File: src/rtl/pipeline_scheduler_pkg.sv
// Shared definitions for the pipeline scheduler: instruction layout, opcodes,
// the bubble word and the FSM state encoding.
package pipeline_scheduler_pkg;

    localparam int INSTR_W = 17;
    localparam int REG_W   = 5;
    localparam int CNT_W   = 16;

    localparam int OP_HI   = 16;
    localparam int OP_LO   = 15;
    localparam int DEST_HI = 14;
    localparam int DEST_LO = 10;
    localparam int SRCA_HI = 9;
    localparam int SRCA_LO = 5;
    localparam int SRCB_HI = 4;
    localparam int SRCB_LO = 0;

    typedef logic [1:0] opcode_t;

    localparam opcode_t OP_ADD  = 2'b00;
    localparam opcode_t OP_SUB  = 2'b01;
    localparam opcode_t OP_TERN = 2'b10;
    localparam opcode_t OP_NOP  = 2'b11;

    localparam logic [INSTR_W-1:0] BUBBLE = 17'b11_00000_00000_00000;

    typedef enum logic [1:0] {
        S_IDLE,
        S_ISSUE,
        S_STALL,
        S_DRAIN
    } sched_state_t;

    // Only NOP leaves the register file untouched.
    function automatic logic writes_reg(input opcode_t op);
        return op != OP_NOP;
    endfunction

endpackage

File: src/rtl/pipeline_scheduler_if.sv
// Requester/datapath bundle of the pipeline scheduler; clock and reset stay
// outside the interface.
interface pipeline_scheduler_if;
    import pipeline_scheduler_pkg::*;

    logic               in_valid;
    logic [INSTR_W-1:0] in_instr;
    logic               in_ready;
    logic               flush;
    logic [INSTR_W-1:0] issue_instr;
    logic               issue_valid;
    logic               busy;
    logic [CNT_W-1:0]   issued_cnt;
    logic [CNT_W-1:0]   stall_cnt;

    // A word transfers on a rising edge where in_valid and in_ready are both
    // high; in_valid may be raised without waiting for in_ready, and a
    // same-cycle flush drops the word.
    modport master (
        output in_valid, in_instr, flush,
        input  in_ready, issue_instr, issue_valid, busy, issued_cnt, stall_cnt
    );

    modport slave (
        input  in_valid, in_instr, flush,
        output in_ready, issue_instr, issue_valid, busy, issued_cnt, stall_cnt
    );

endinterface

File: src/rtl/pipeline_scheduler_fifo.sv
// DEPTH-entry instruction buffer with a synchronous clear; the head word is
// presented combinationally on dout.
module sched_fifo #(
    parameter int DEPTH = 4,
    parameter int W     = 17
) (
    input  logic                   clock,
    input  logic                   reset_n,
    input  logic                   clear,
    input  logic                   push,
    input  logic                   pop,
    input  logic [W-1:0]           din,
    output logic [W-1:0]           dout,
    output logic                   full,
    output logic                   empty,
    output logic [$clog2(DEPTH):0] count
);
    localparam int AW = $clog2(DEPTH);
    localparam logic [AW:0]   FULL_COUNT = (AW + 1)'(DEPTH);
    localparam logic [AW:0]   CNT_ONE    = 1;
    localparam logic [AW-1:0] PTR_ONE    = 1;

    logic [W-1:0]  mem [DEPTH];
    logic [AW-1:0] wr_ptr;
    logic [AW-1:0] rd_ptr;

    always_ff @(posedge clock) begin
        if (push && !clear) begin
            mem[wr_ptr] <= din;
        end
    end

    // Pointers are exactly log2(DEPTH) bits, so they wrap for free.
    always_ff @(posedge clock) begin
        if (!reset_n || clear) begin
            wr_ptr <= '0;
            rd_ptr <= '0;
            count  <= '0;
        end else begin
            if (push) wr_ptr <= wr_ptr + PTR_ONE;
            if (pop)  rd_ptr <= rd_ptr + PTR_ONE;
            case ({push, pop})
                2'b10:   count <= count + CNT_ONE;
                2'b01:   count <= count - CNT_ONE;
                default: count <= count;
            endcase
        end
    end

    assign dout  = mem[rd_ptr];
    assign full  = (count == FULL_COUNT);
    assign empty = (count == '0);

endmodule

File: src/rtl/pipeline_scheduler.sv
// In-order issue stage: buffers instructions, holds back a head whose sources
// match a write still in flight, and drains cleanly on flush.
module pipeline_scheduler
    import pipeline_scheduler_pkg::*;
#(
    parameter int DEPTH      = 4,
    parameter int HAZARD_WIN = 2
) (
    input  logic                 clock,
    input  logic                 reset_n,
    pipeline_scheduler_if.slave  bus,
    output sched_state_t         dbg_state
);
    sched_state_t state, state_next;

    logic [INSTR_W-1:0]    fifo_head;
    logic                  fifo_full;
    logic                  fifo_empty;
    logic [$clog2(DEPTH):0] fifo_count;
    logic                  fifo_push;
    logic                  fifo_clear;
    logic                  do_pop;
    logic                  do_stall;
    logic                  conflict;
    logic                  sb_any;

    logic [HAZARD_WIN-1:0]            sb_valid;
    logic [HAZARD_WIN-1:0][REG_W-1:0] sb_dest;

    logic [INSTR_W-1:0] issue_instr_q;
    logic               issue_valid_q;
    logic [CNT_W-1:0]   issued_q;
    logic [CNT_W-1:0]   stall_q;

    assign bus.in_ready = reset_n && !fifo_full && (state != S_DRAIN);
    assign fifo_push    = bus.in_valid && bus.in_ready && !bus.flush;

    sched_fifo #(.DEPTH(DEPTH), .W(INSTR_W)) u_fifo (
        .clock   (clock),
        .reset_n (reset_n),
        .clear   (fifo_clear),
        .push    (fifo_push),
        .pop     (do_pop),
        .din     (bus.in_instr),
        .dout    (fifo_head),
        .full    (fifo_full),
        .empty   (fifo_empty),
        .count   (fifo_count)
    );

    // Every head is checked, NOP included, and r0 is an ordinary register.
    always_comb begin
        conflict = 1'b0;
        for (int i = 0; i < HAZARD_WIN; i++) begin
            if (sb_valid[i] &&
                ((sb_dest[i] == fifo_head[SRCA_HI:SRCA_LO]) ||
                 (sb_dest[i] == fifo_head[SRCB_HI:SRCB_LO]))) begin
                conflict = 1'b1;
            end
        end
    end

    assign sb_any = |sb_valid;

    always_comb begin
        state_next = state;
        do_pop     = 1'b0;
        do_stall   = 1'b0;
        fifo_clear = 1'b0;
        if (bus.flush) begin
            state_next = S_DRAIN;
            fifo_clear = 1'b1;
        end else begin
            case (state)
                S_IDLE: begin
                    if (!fifo_empty) state_next = S_ISSUE;
                end
                S_ISSUE, S_STALL: begin
                    if (fifo_empty) begin
                        state_next = S_IDLE;
                    end else if (conflict) begin
                        state_next = S_STALL;
                        do_stall   = 1'b1;
                    end else begin
                        state_next = S_ISSUE;
                        do_pop     = 1'b1;
                    end
                end
                S_DRAIN: begin
                    fifo_clear = 1'b1;
                    if (!sb_any) state_next = S_IDLE;
                end
                default: state_next = S_IDLE;
            endcase
        end
    end

    always_ff @(posedge clock) begin
        if (!reset_n) begin
            state         <= S_IDLE;
            issue_instr_q <= BUBBLE;
            issue_valid_q <= 1'b0;
            sb_valid      <= '0;
            sb_dest       <= '0;
            issued_q      <= '0;
            stall_q       <= '0;
        end else begin
            state         <= state_next;
            issue_valid_q <= do_pop;
            issue_instr_q <= do_pop ? fifo_head : BUBBLE;
            // Slot 0 takes the word issued this edge; bubbles enter as invalid.
            sb_valid[0]   <= do_pop && writes_reg(fifo_head[OP_HI:OP_LO]);
            sb_dest[0]    <= fifo_head[DEST_HI:DEST_LO];
            for (int i = 1; i < HAZARD_WIN; i++) begin
                sb_valid[i] <= sb_valid[i-1];
                sb_dest[i]  <= sb_dest[i-1];
            end
            if (do_pop)   issued_q <= issued_q + 16'd1;
            if (do_stall) stall_q  <= stall_q + 16'd1;
        end
    end

    assign bus.issue_instr = issue_instr_q;
    assign bus.issue_valid = issue_valid_q;
    assign bus.busy        = (fifo_count != '0) || sb_any;
    assign bus.issued_cnt  = issued_q;
    assign bus.stall_cnt   = stall_q;
    assign dbg_state       = state;

endmodule

File: src/flat_wrapper.sv
// flat-port wrapper written by rule: the top's interface ports become plain ports
module pipeline_scheduler_flat import pipeline_scheduler_pkg::*;
#(
    parameter int DEPTH      = 4,
    parameter int HAZARD_WIN = 2
)
  (clock, reset_n, dbg_state, bus_in_valid, bus_in_instr, bus_flush, bus_in_ready, bus_issue_instr, bus_issue_valid, bus_busy, bus_issued_cnt, bus_stall_cnt);
  pipeline_scheduler_if bus_i ();
  input  logic clock;
  input  logic reset_n;
  output sched_state_t dbg_state;
  input wire logic [$bits(bus_i.in_valid)-1:0] bus_in_valid;
  input wire logic [$bits(bus_i.in_instr)-1:0] bus_in_instr;
  input wire logic [$bits(bus_i.flush)-1:0] bus_flush;
  output wire logic [$bits(bus_i.in_ready)-1:0] bus_in_ready;
  output wire logic [$bits(bus_i.issue_instr)-1:0] bus_issue_instr;
  output wire logic [$bits(bus_i.issue_valid)-1:0] bus_issue_valid;
  output wire logic [$bits(bus_i.busy)-1:0] bus_busy;
  output wire logic [$bits(bus_i.issued_cnt)-1:0] bus_issued_cnt;
  output wire logic [$bits(bus_i.stall_cnt)-1:0] bus_stall_cnt;
  assign bus_i.in_valid = bus_in_valid;
  assign bus_i.in_instr = bus_in_instr;
  assign bus_i.flush = bus_flush;
  assign bus_in_ready = bus_i.in_ready;
  assign bus_issue_instr = bus_i.issue_instr;
  assign bus_issue_valid = bus_i.issue_valid;
  assign bus_busy = bus_i.busy;
  assign bus_issued_cnt = bus_i.issued_cnt;
  assign bus_stall_cnt = bus_i.stall_cnt;
  pipeline_scheduler #(.DEPTH(DEPTH), .HAZARD_WIN(HAZARD_WIN)) u_core (.clock(clock), .reset_n(reset_n), .bus(bus_i), .dbg_state(dbg_state));
endmodule
File: config.mk
export PLATFORM = asap7
export DESIGN_NAME = pipeline_scheduler_flat
export DESIGN_NICKNAME = d
export VERILOG_FILES = /design/src/rtl/pipeline_scheduler_pkg.sv /design/src/rtl/pipeline_scheduler_if.sv /design/src/rtl/pipeline_scheduler_fifo.sv /design/src/rtl/pipeline_scheduler.sv /design/src/flat_wrapper.sv
export SDC_FILE = /design/constraint.sdc
export NUM_CORES = 1
export LEC_CHECK = 0
export BUFFER_PORTS_ARGS = -buffer_cell BUFx2_ASAP7_75t_R
export CORE_UTILIZATION = 45
export CORNER = BC
export DETAILED_ROUTE_END_ITERATION = 6
export PLACE_DENSITY = 0.73
export SLEW_MARGIN = 10
export SYNTH_ARGS = -nofsm -noshare
export SYNTH_HDL_FRONTEND = slang
export SYNTH_HIERARCHICAL = 1
export SYNTH_MINIMUM_KEEP_SIZE = 0
export SYNTH_SLANG_ARGS = --single-unit
File: constraint.sdc
# times in ps, capacitances in fF
create_clock -name clock -period 690 [get_ports clock]
set_input_delay 138 -clock clock [delete_from_list [all_inputs] [get_ports clock]]
set_output_delay 138 -clock clock [all_outputs]
set_load 10 [all_outputs]
# --- Word-level counts from Yosys, hierarchy flattened ---
# Memory sizes are Yosys's and may differ from the RTL's. A register that Yosys moved wholly into a read port is not among the register bits.
# Cells that the tools add are included.
word_totals:
  register_bits: 71
  latch_bits: 0
  ramBits: 68
  mem_bits_ro: 0
  inputBits: 21
  output_inout_bits: 54
  word_cells: 79
  memories: 1
mem_list:
  columns: ["memory", "depth", "width", "read_ports", "rd_ports_with_merged_regs", "write_ports", "line", "source"]
  rows:
  - ["u_core.u_fifo.mem", 4, 17, 1, 1, 1, "pipeline_scheduler_fifo.sv:23", "logic [W-1:0] mem [DEPTH];"]
classes:
  add_sub_neg: 6
  mul: 0
  div_mod_pow: 0
  n_lt_le_gt_ge: 0
  n_eq_ne: 14
  shift: 0
  n_mux: 23
  bitwise: 0
  n_reduce_logical: 24
ops:
  columns: ["operator", "count"]
  rows:
  - ["16-bit by 1-bit adder with 16-bit output, second input constant", 2]
  - ["5-bit equality test", 4]
  - ["1-bit 2-to-1 mux", 14]
  - ["2-bit 2-to-1 mux", 7]
  - ["1-bit logical AND", 8]
  - ["2-bit equality test, second input constant", 3]
  - ["3-bit != test, second input constant", 2]
  - ["2-bit one-hot mux with 3 select lines", 1]
  - ["3-bit one-hot mux with 2 select lines", 1]
  - ["2-bit by 1-bit adder with 2-bit output, second input constant", 2]
  - ["2-bit by 1-bit equality test with 1-bit output, second input constant", 2]
  - ["1-bit logical NOT", 4]
  - ["1-bit logical OR", 4]
  - ["2-bit != test, second input constant", 2]
  - ["2-bit AND reduction", 2]
  - ["2-bit OR reduction", 2]
  - ["3-bit by 1-bit adder with 3-bit output, second input constant", 1]
  - ["3-bit equality test, second input constant", 1]
  - ["3-bit logical NOT", 1]
  - ["3-bit nonzero test", 1]
  - ["3-bit by 1-bit subtractor with 3-bit output, second input constant", 1]
  - ["2-bit logical NOT", 1]
  - ["2-bit nonzero test", 1]

# --- Logic depth before layout (Yosys ltp) ---
depth:
  ltp_word: 11
  ltp_mapped: 16

# --- Hierarchy ---
# The synthesis kept the hierarchy.
modules_own_cells:
  columns: ["module", "n_inst", "cells_per_inst", "area_per_inst_um2"]
  rows:
  - ["sched_fifo", 1, 400, 51.613]
  - ["pipeline_scheduler", 1, 350, 44.484]

# --- Least setup slack after synthesis ---
# Ideal clock, no wire load.
synth_path:
  path_type: "reg-to-reg"
  start: "reg with a tool-made name"
  end: "reg u_core.u_fifo.count[1]"
  t_arrival_ps: 366.9
  required_time_ps: 675.0
  path_slack_ps: 308.0
  path_stages_with_launch: 17
  n_path_buf: 5
  period_less_slack_ps: 382.0
  path_cell_list: "DFFHQNx1 -> BUFx3 -> BUFx3 -> BUFx3 -> OA211x2 -> AO21x1 -> XOR2x2 -> AND4x1 -> AO22x1 -> OR3x1 -> BUFx3 -> INVx2 -> BUFx3 -> INVx1 -> AND3x1 -> OA21x2 -> OA21x2"
synth_lines:
  columns: ["item", "line", "source"]
  rows:
  - ["end signal, assigned", "pipeline_scheduler_fifo.sv:43", "2'b10: count <= count + CNT_ONE;"]
  - ["end signal, assigned", "pipeline_scheduler_fifo.sv:44", "2'b01: count <= count - CNT_ONE;"]
  - ["end signal, assigned", "pipeline_scheduler_fifo.sv:45", "default: count <= count;"]
  - ["end, declared", "pipeline_scheduler_fifo.sv:16", "output logic [$clog2(DEPTH):0] count"]

==> results_dict.tcl <==
set metrics [dict create \
    vias 6241 \
    first_iter_violations 139 \
    grt_usage 0.07457 \
    grt_use_m4 0.02729 \
    yosysSeqAreaShare 0.4279 \
    placed_area_um2 100.2 \
    yosys-top-cells-area "DFFHQNx1 43%, NAND2x1 7.0%, OA21x2 6.3%, AO21x1 6.2%, INVx1 4.8%" \
    finalHoldViolations 0 \
    rr_worst_depth 11 \
    worstMarginPinSlew_ps 236.8 \
    grtUsagem3 0.1393 \
    clock_latency_ps 63 \
    drt-pass1-iter-count 4 \
    total_power_mw 0.7734 \
    hold_buffers 0 \
    ys_ff_latch 141 \
    netlist_area_um2 96.10 \
    crit_type "reg2reg" \
    stdcell_area_um2 106.2 \
    powerDensity_nw_per_um2 7285 \
    synth-xor-area-share 0.04506 \
    setup_tns_ps 0 \
    async_flop_share 0 \
    startpoint_type "flop" \
    p_leak_nw 68.45 \
    clk_path_buf_depth 2 \
    grt_pass1_vias 5799 \
    post-route-min-period_ps 491.7 \
    antennaDiodeCount 0 \
    htreeDepth 4 \
    slowest_stage "DFFHQNx2" \
    synth_comb_area_leader "simple AND/OR/NAND/NOR gates" \
    endpoint_kind "flop" \
    top_level_ports 75 \
    nets 822 \
    skew_ps 5.156 \
    max_stage_delay_ps 116 \
    path_cells "OA211x2, AO21x1, XOR2x2, AND4x1, AO22x1, OR3x1, INVx2, INVx1, AND3x1, OA21x2, OA21x2" \
    crit_arrival_ps 545 \
    rsz0062_at_grt "false" \
    grt_pass1_wl_mm 2.734 \
    max_slew_margin 0.2598 \
    core-area_um2 208.6 \
    synthAdderAreaFrac 0.001365 \
    drive_above_1_share 0.3084 \
    via_per_inst 6.784 \
    root_buffer "BUFx4" \
    cts_tree "built" \
    min_delay_path_depth 1 \
    cts_sinks 141 \
    crit_top_cell "OA21x2" \
    die_x_um 16.61 \
    top_usage_layer "M2" \
    area_growth_pct 10.47 \
    required_ps 743 \
    cap_viol_max_count 0 \
    wirelength_mm 1.658 \
    routedWlPerCell_um 1.802 \
    drc 0 \
    path_clk_slew_ps 13 \
    grt_remaining_overflow 0 \
    synth-main-ff-cell "DFFHQNx1" \
    yosys.area.top_type "DFFHQNx1" \
    hpwl_mm 1.136 \
    use_m2 0.1796 \
    avgSynthCellArea_um2 0.1281 \
    synth_compound_area_frac 0.1816 \
    rows 53 \
    synth_cell_types 35 \
    ir_drop_mv 2.105 \
    synth_nets 771 \
    fin_crit_sh 0.7126 \
    portBuffers 74 \
    syn_inst 750 \
    die_h_um 16.61 \
    place_congestion 0.5448 \
    status "finished, final reports clean" \
    synth.most_common_cell "DFFHQNx1" \
    cts_buffers 17 \
    synth_top_cell_area_share 0.4279 \
    die_area_um2 276.0 \
    hold_path_class "reg2reg" \
    ys_warn_count 34 \
    synth_simple_gate_area_share 0.2473 \
    multi_input_comb_area_um2 45.68 \
    grt_max_degree 69 \
    drtAntennaViolNets 0 \
    synthTopCellsByCount "141 x DFFHQNx1, 105 x INVx1, 77 x NAND2x1" \
    postCtsSetupRepairBufs 0 \
    initial_core_util 0.4606 \
    fillers 1052 \
    setup_violations 0 \
    slew_violations 0 \
    critPathMaxFanout 68 \
    max_freq_mhz 2034 \
    seq_area_um2 41.13 \
    cts_resized 0 \
]
## registers in the layout, indices dropped and copies added, names as in the netlist, named ones only
register	count
u_core/u_fifo/wr_ptr	2
u_core/sb_dest	10
u_core/u_fifo/rd_ptr	2
u_core/dbg_state	2
u_core/u_fifo/count	3
u_core/bus.issue_instr	17
u_core/bus.stall_cnt	16
u_core/bus.issued_cnt	16
u_core/bus.issue_valid	1
u_core/u_fifo/mem	68
u_core/sb_valid	2
## critical path, delay by kind of cell, from the launching register on
family	cells	cell delay, ps
DFF	1	116
AOI/OAI and AO/OA	5	149
xor gates and xnor gates	1	27
buffers and inverters	2	70
and+or+nand+nor	3	97
## worst paths after layout
| kind | start | end | slack, ps |
|---|---|---|---|
| worst min register to register | u_core/bus.issued_cnt[14]$_SDFFE_PN0P_ | u_core/bus.issued_cnt[14]$_SDFFE_PN0P_ | 40 |
| worst min-delay path | u_core/bus.issued_cnt[14]$_SDFFE_PN0P_ | u_core/bus.issued_cnt[14]$_SDFFE_PN0P_ | 40 |
| worst max-delay path | flop | u_core/u_fifo/count[1]$_SDFFE_PP0P_ | 198 |
| worst max register to register | flop | u_core/u_fifo/count[1]$_SDFFE_PP0P_ | 198 |
## kinds of logic (layout without fill, tap and decap cells)
| family | count (synthesis) | in the layout |
|---|---|---|
| AO/OA/AOI/OAI | 170 | 170 |
| XOR/XNOR | 27 | 27 |
| AND/OR/NAND/NOR | 260 | 260 |
| flip-flops | 141 | 141 |
| adder cells (fa/ha/maj) | 1 | 1 |
| buffers and inverters | 151 | 215 |
## cell usage in the layout (no fill, tap or decap), types with 2 or more instances in the layout
master,count
AND2x2,22
AND3x1,42
AND4x1,6
AO21x1,68
AOI211x1,2
AOI21x1,5
BUFx10,16
BUFx2,74
CKINVDCx5p33,2
CKINVDCx6p67,2
DFFHQNx1,140
INVx1,105
INVx2,3
INVx3,6
INVx5,3
NAND2x1,77
NOR2x1,48
NOR3x1,4
OA211x2,22
OA21x2,59
OA22x2,2
OAI21x1,6
OR2x2,4
OR3x1,22
OR4x1,26
OR5x1,8
XNOR2x2,20
XOR2x2,7
## per-stage QoR
stage                     setup slack [ps]  cells  utilization  hold WS, ps
after floorplan                      308.0    750            -        37.56
after global placement               158.9    888       0.4800        39.13
after detailed placement             154.1    888       0.4800        40.12
after CTS                            202.5    920       0.5088        40.43
after global routing                 181.5    920       0.5088        41.78
final                                198.3    920       0.5088        40.18
## cell type report
cell class | instances | area share
multi-input cells | 458 | 0.4303
flip-flops and latches | 141 | 0.3874
repair buffers | 74 | 0.05082
inverters | 109 | 0.04574
clock buffers | 19 | 0.03695
well taps | 106 | 0.02912
clock inverters | 13 | 0.01964
## power breakdown
part           total (mW)  internal (mW)  leakage (nW)  switching, mW
clock network       0.315          0.173          4.71          0.142
registers           0.351          0.336          21.0         0.0148
logic               0.107         0.0617          42.7         0.0452
## metal layers
layer  vias up  routed length, um
M1        2573                  -
M2        3352                737
M3         273                774
M4          43                107
M5           0                 39
M6           0                  0
M7           -                  0
Note: power is estimated with default switching activity, not from simulation.
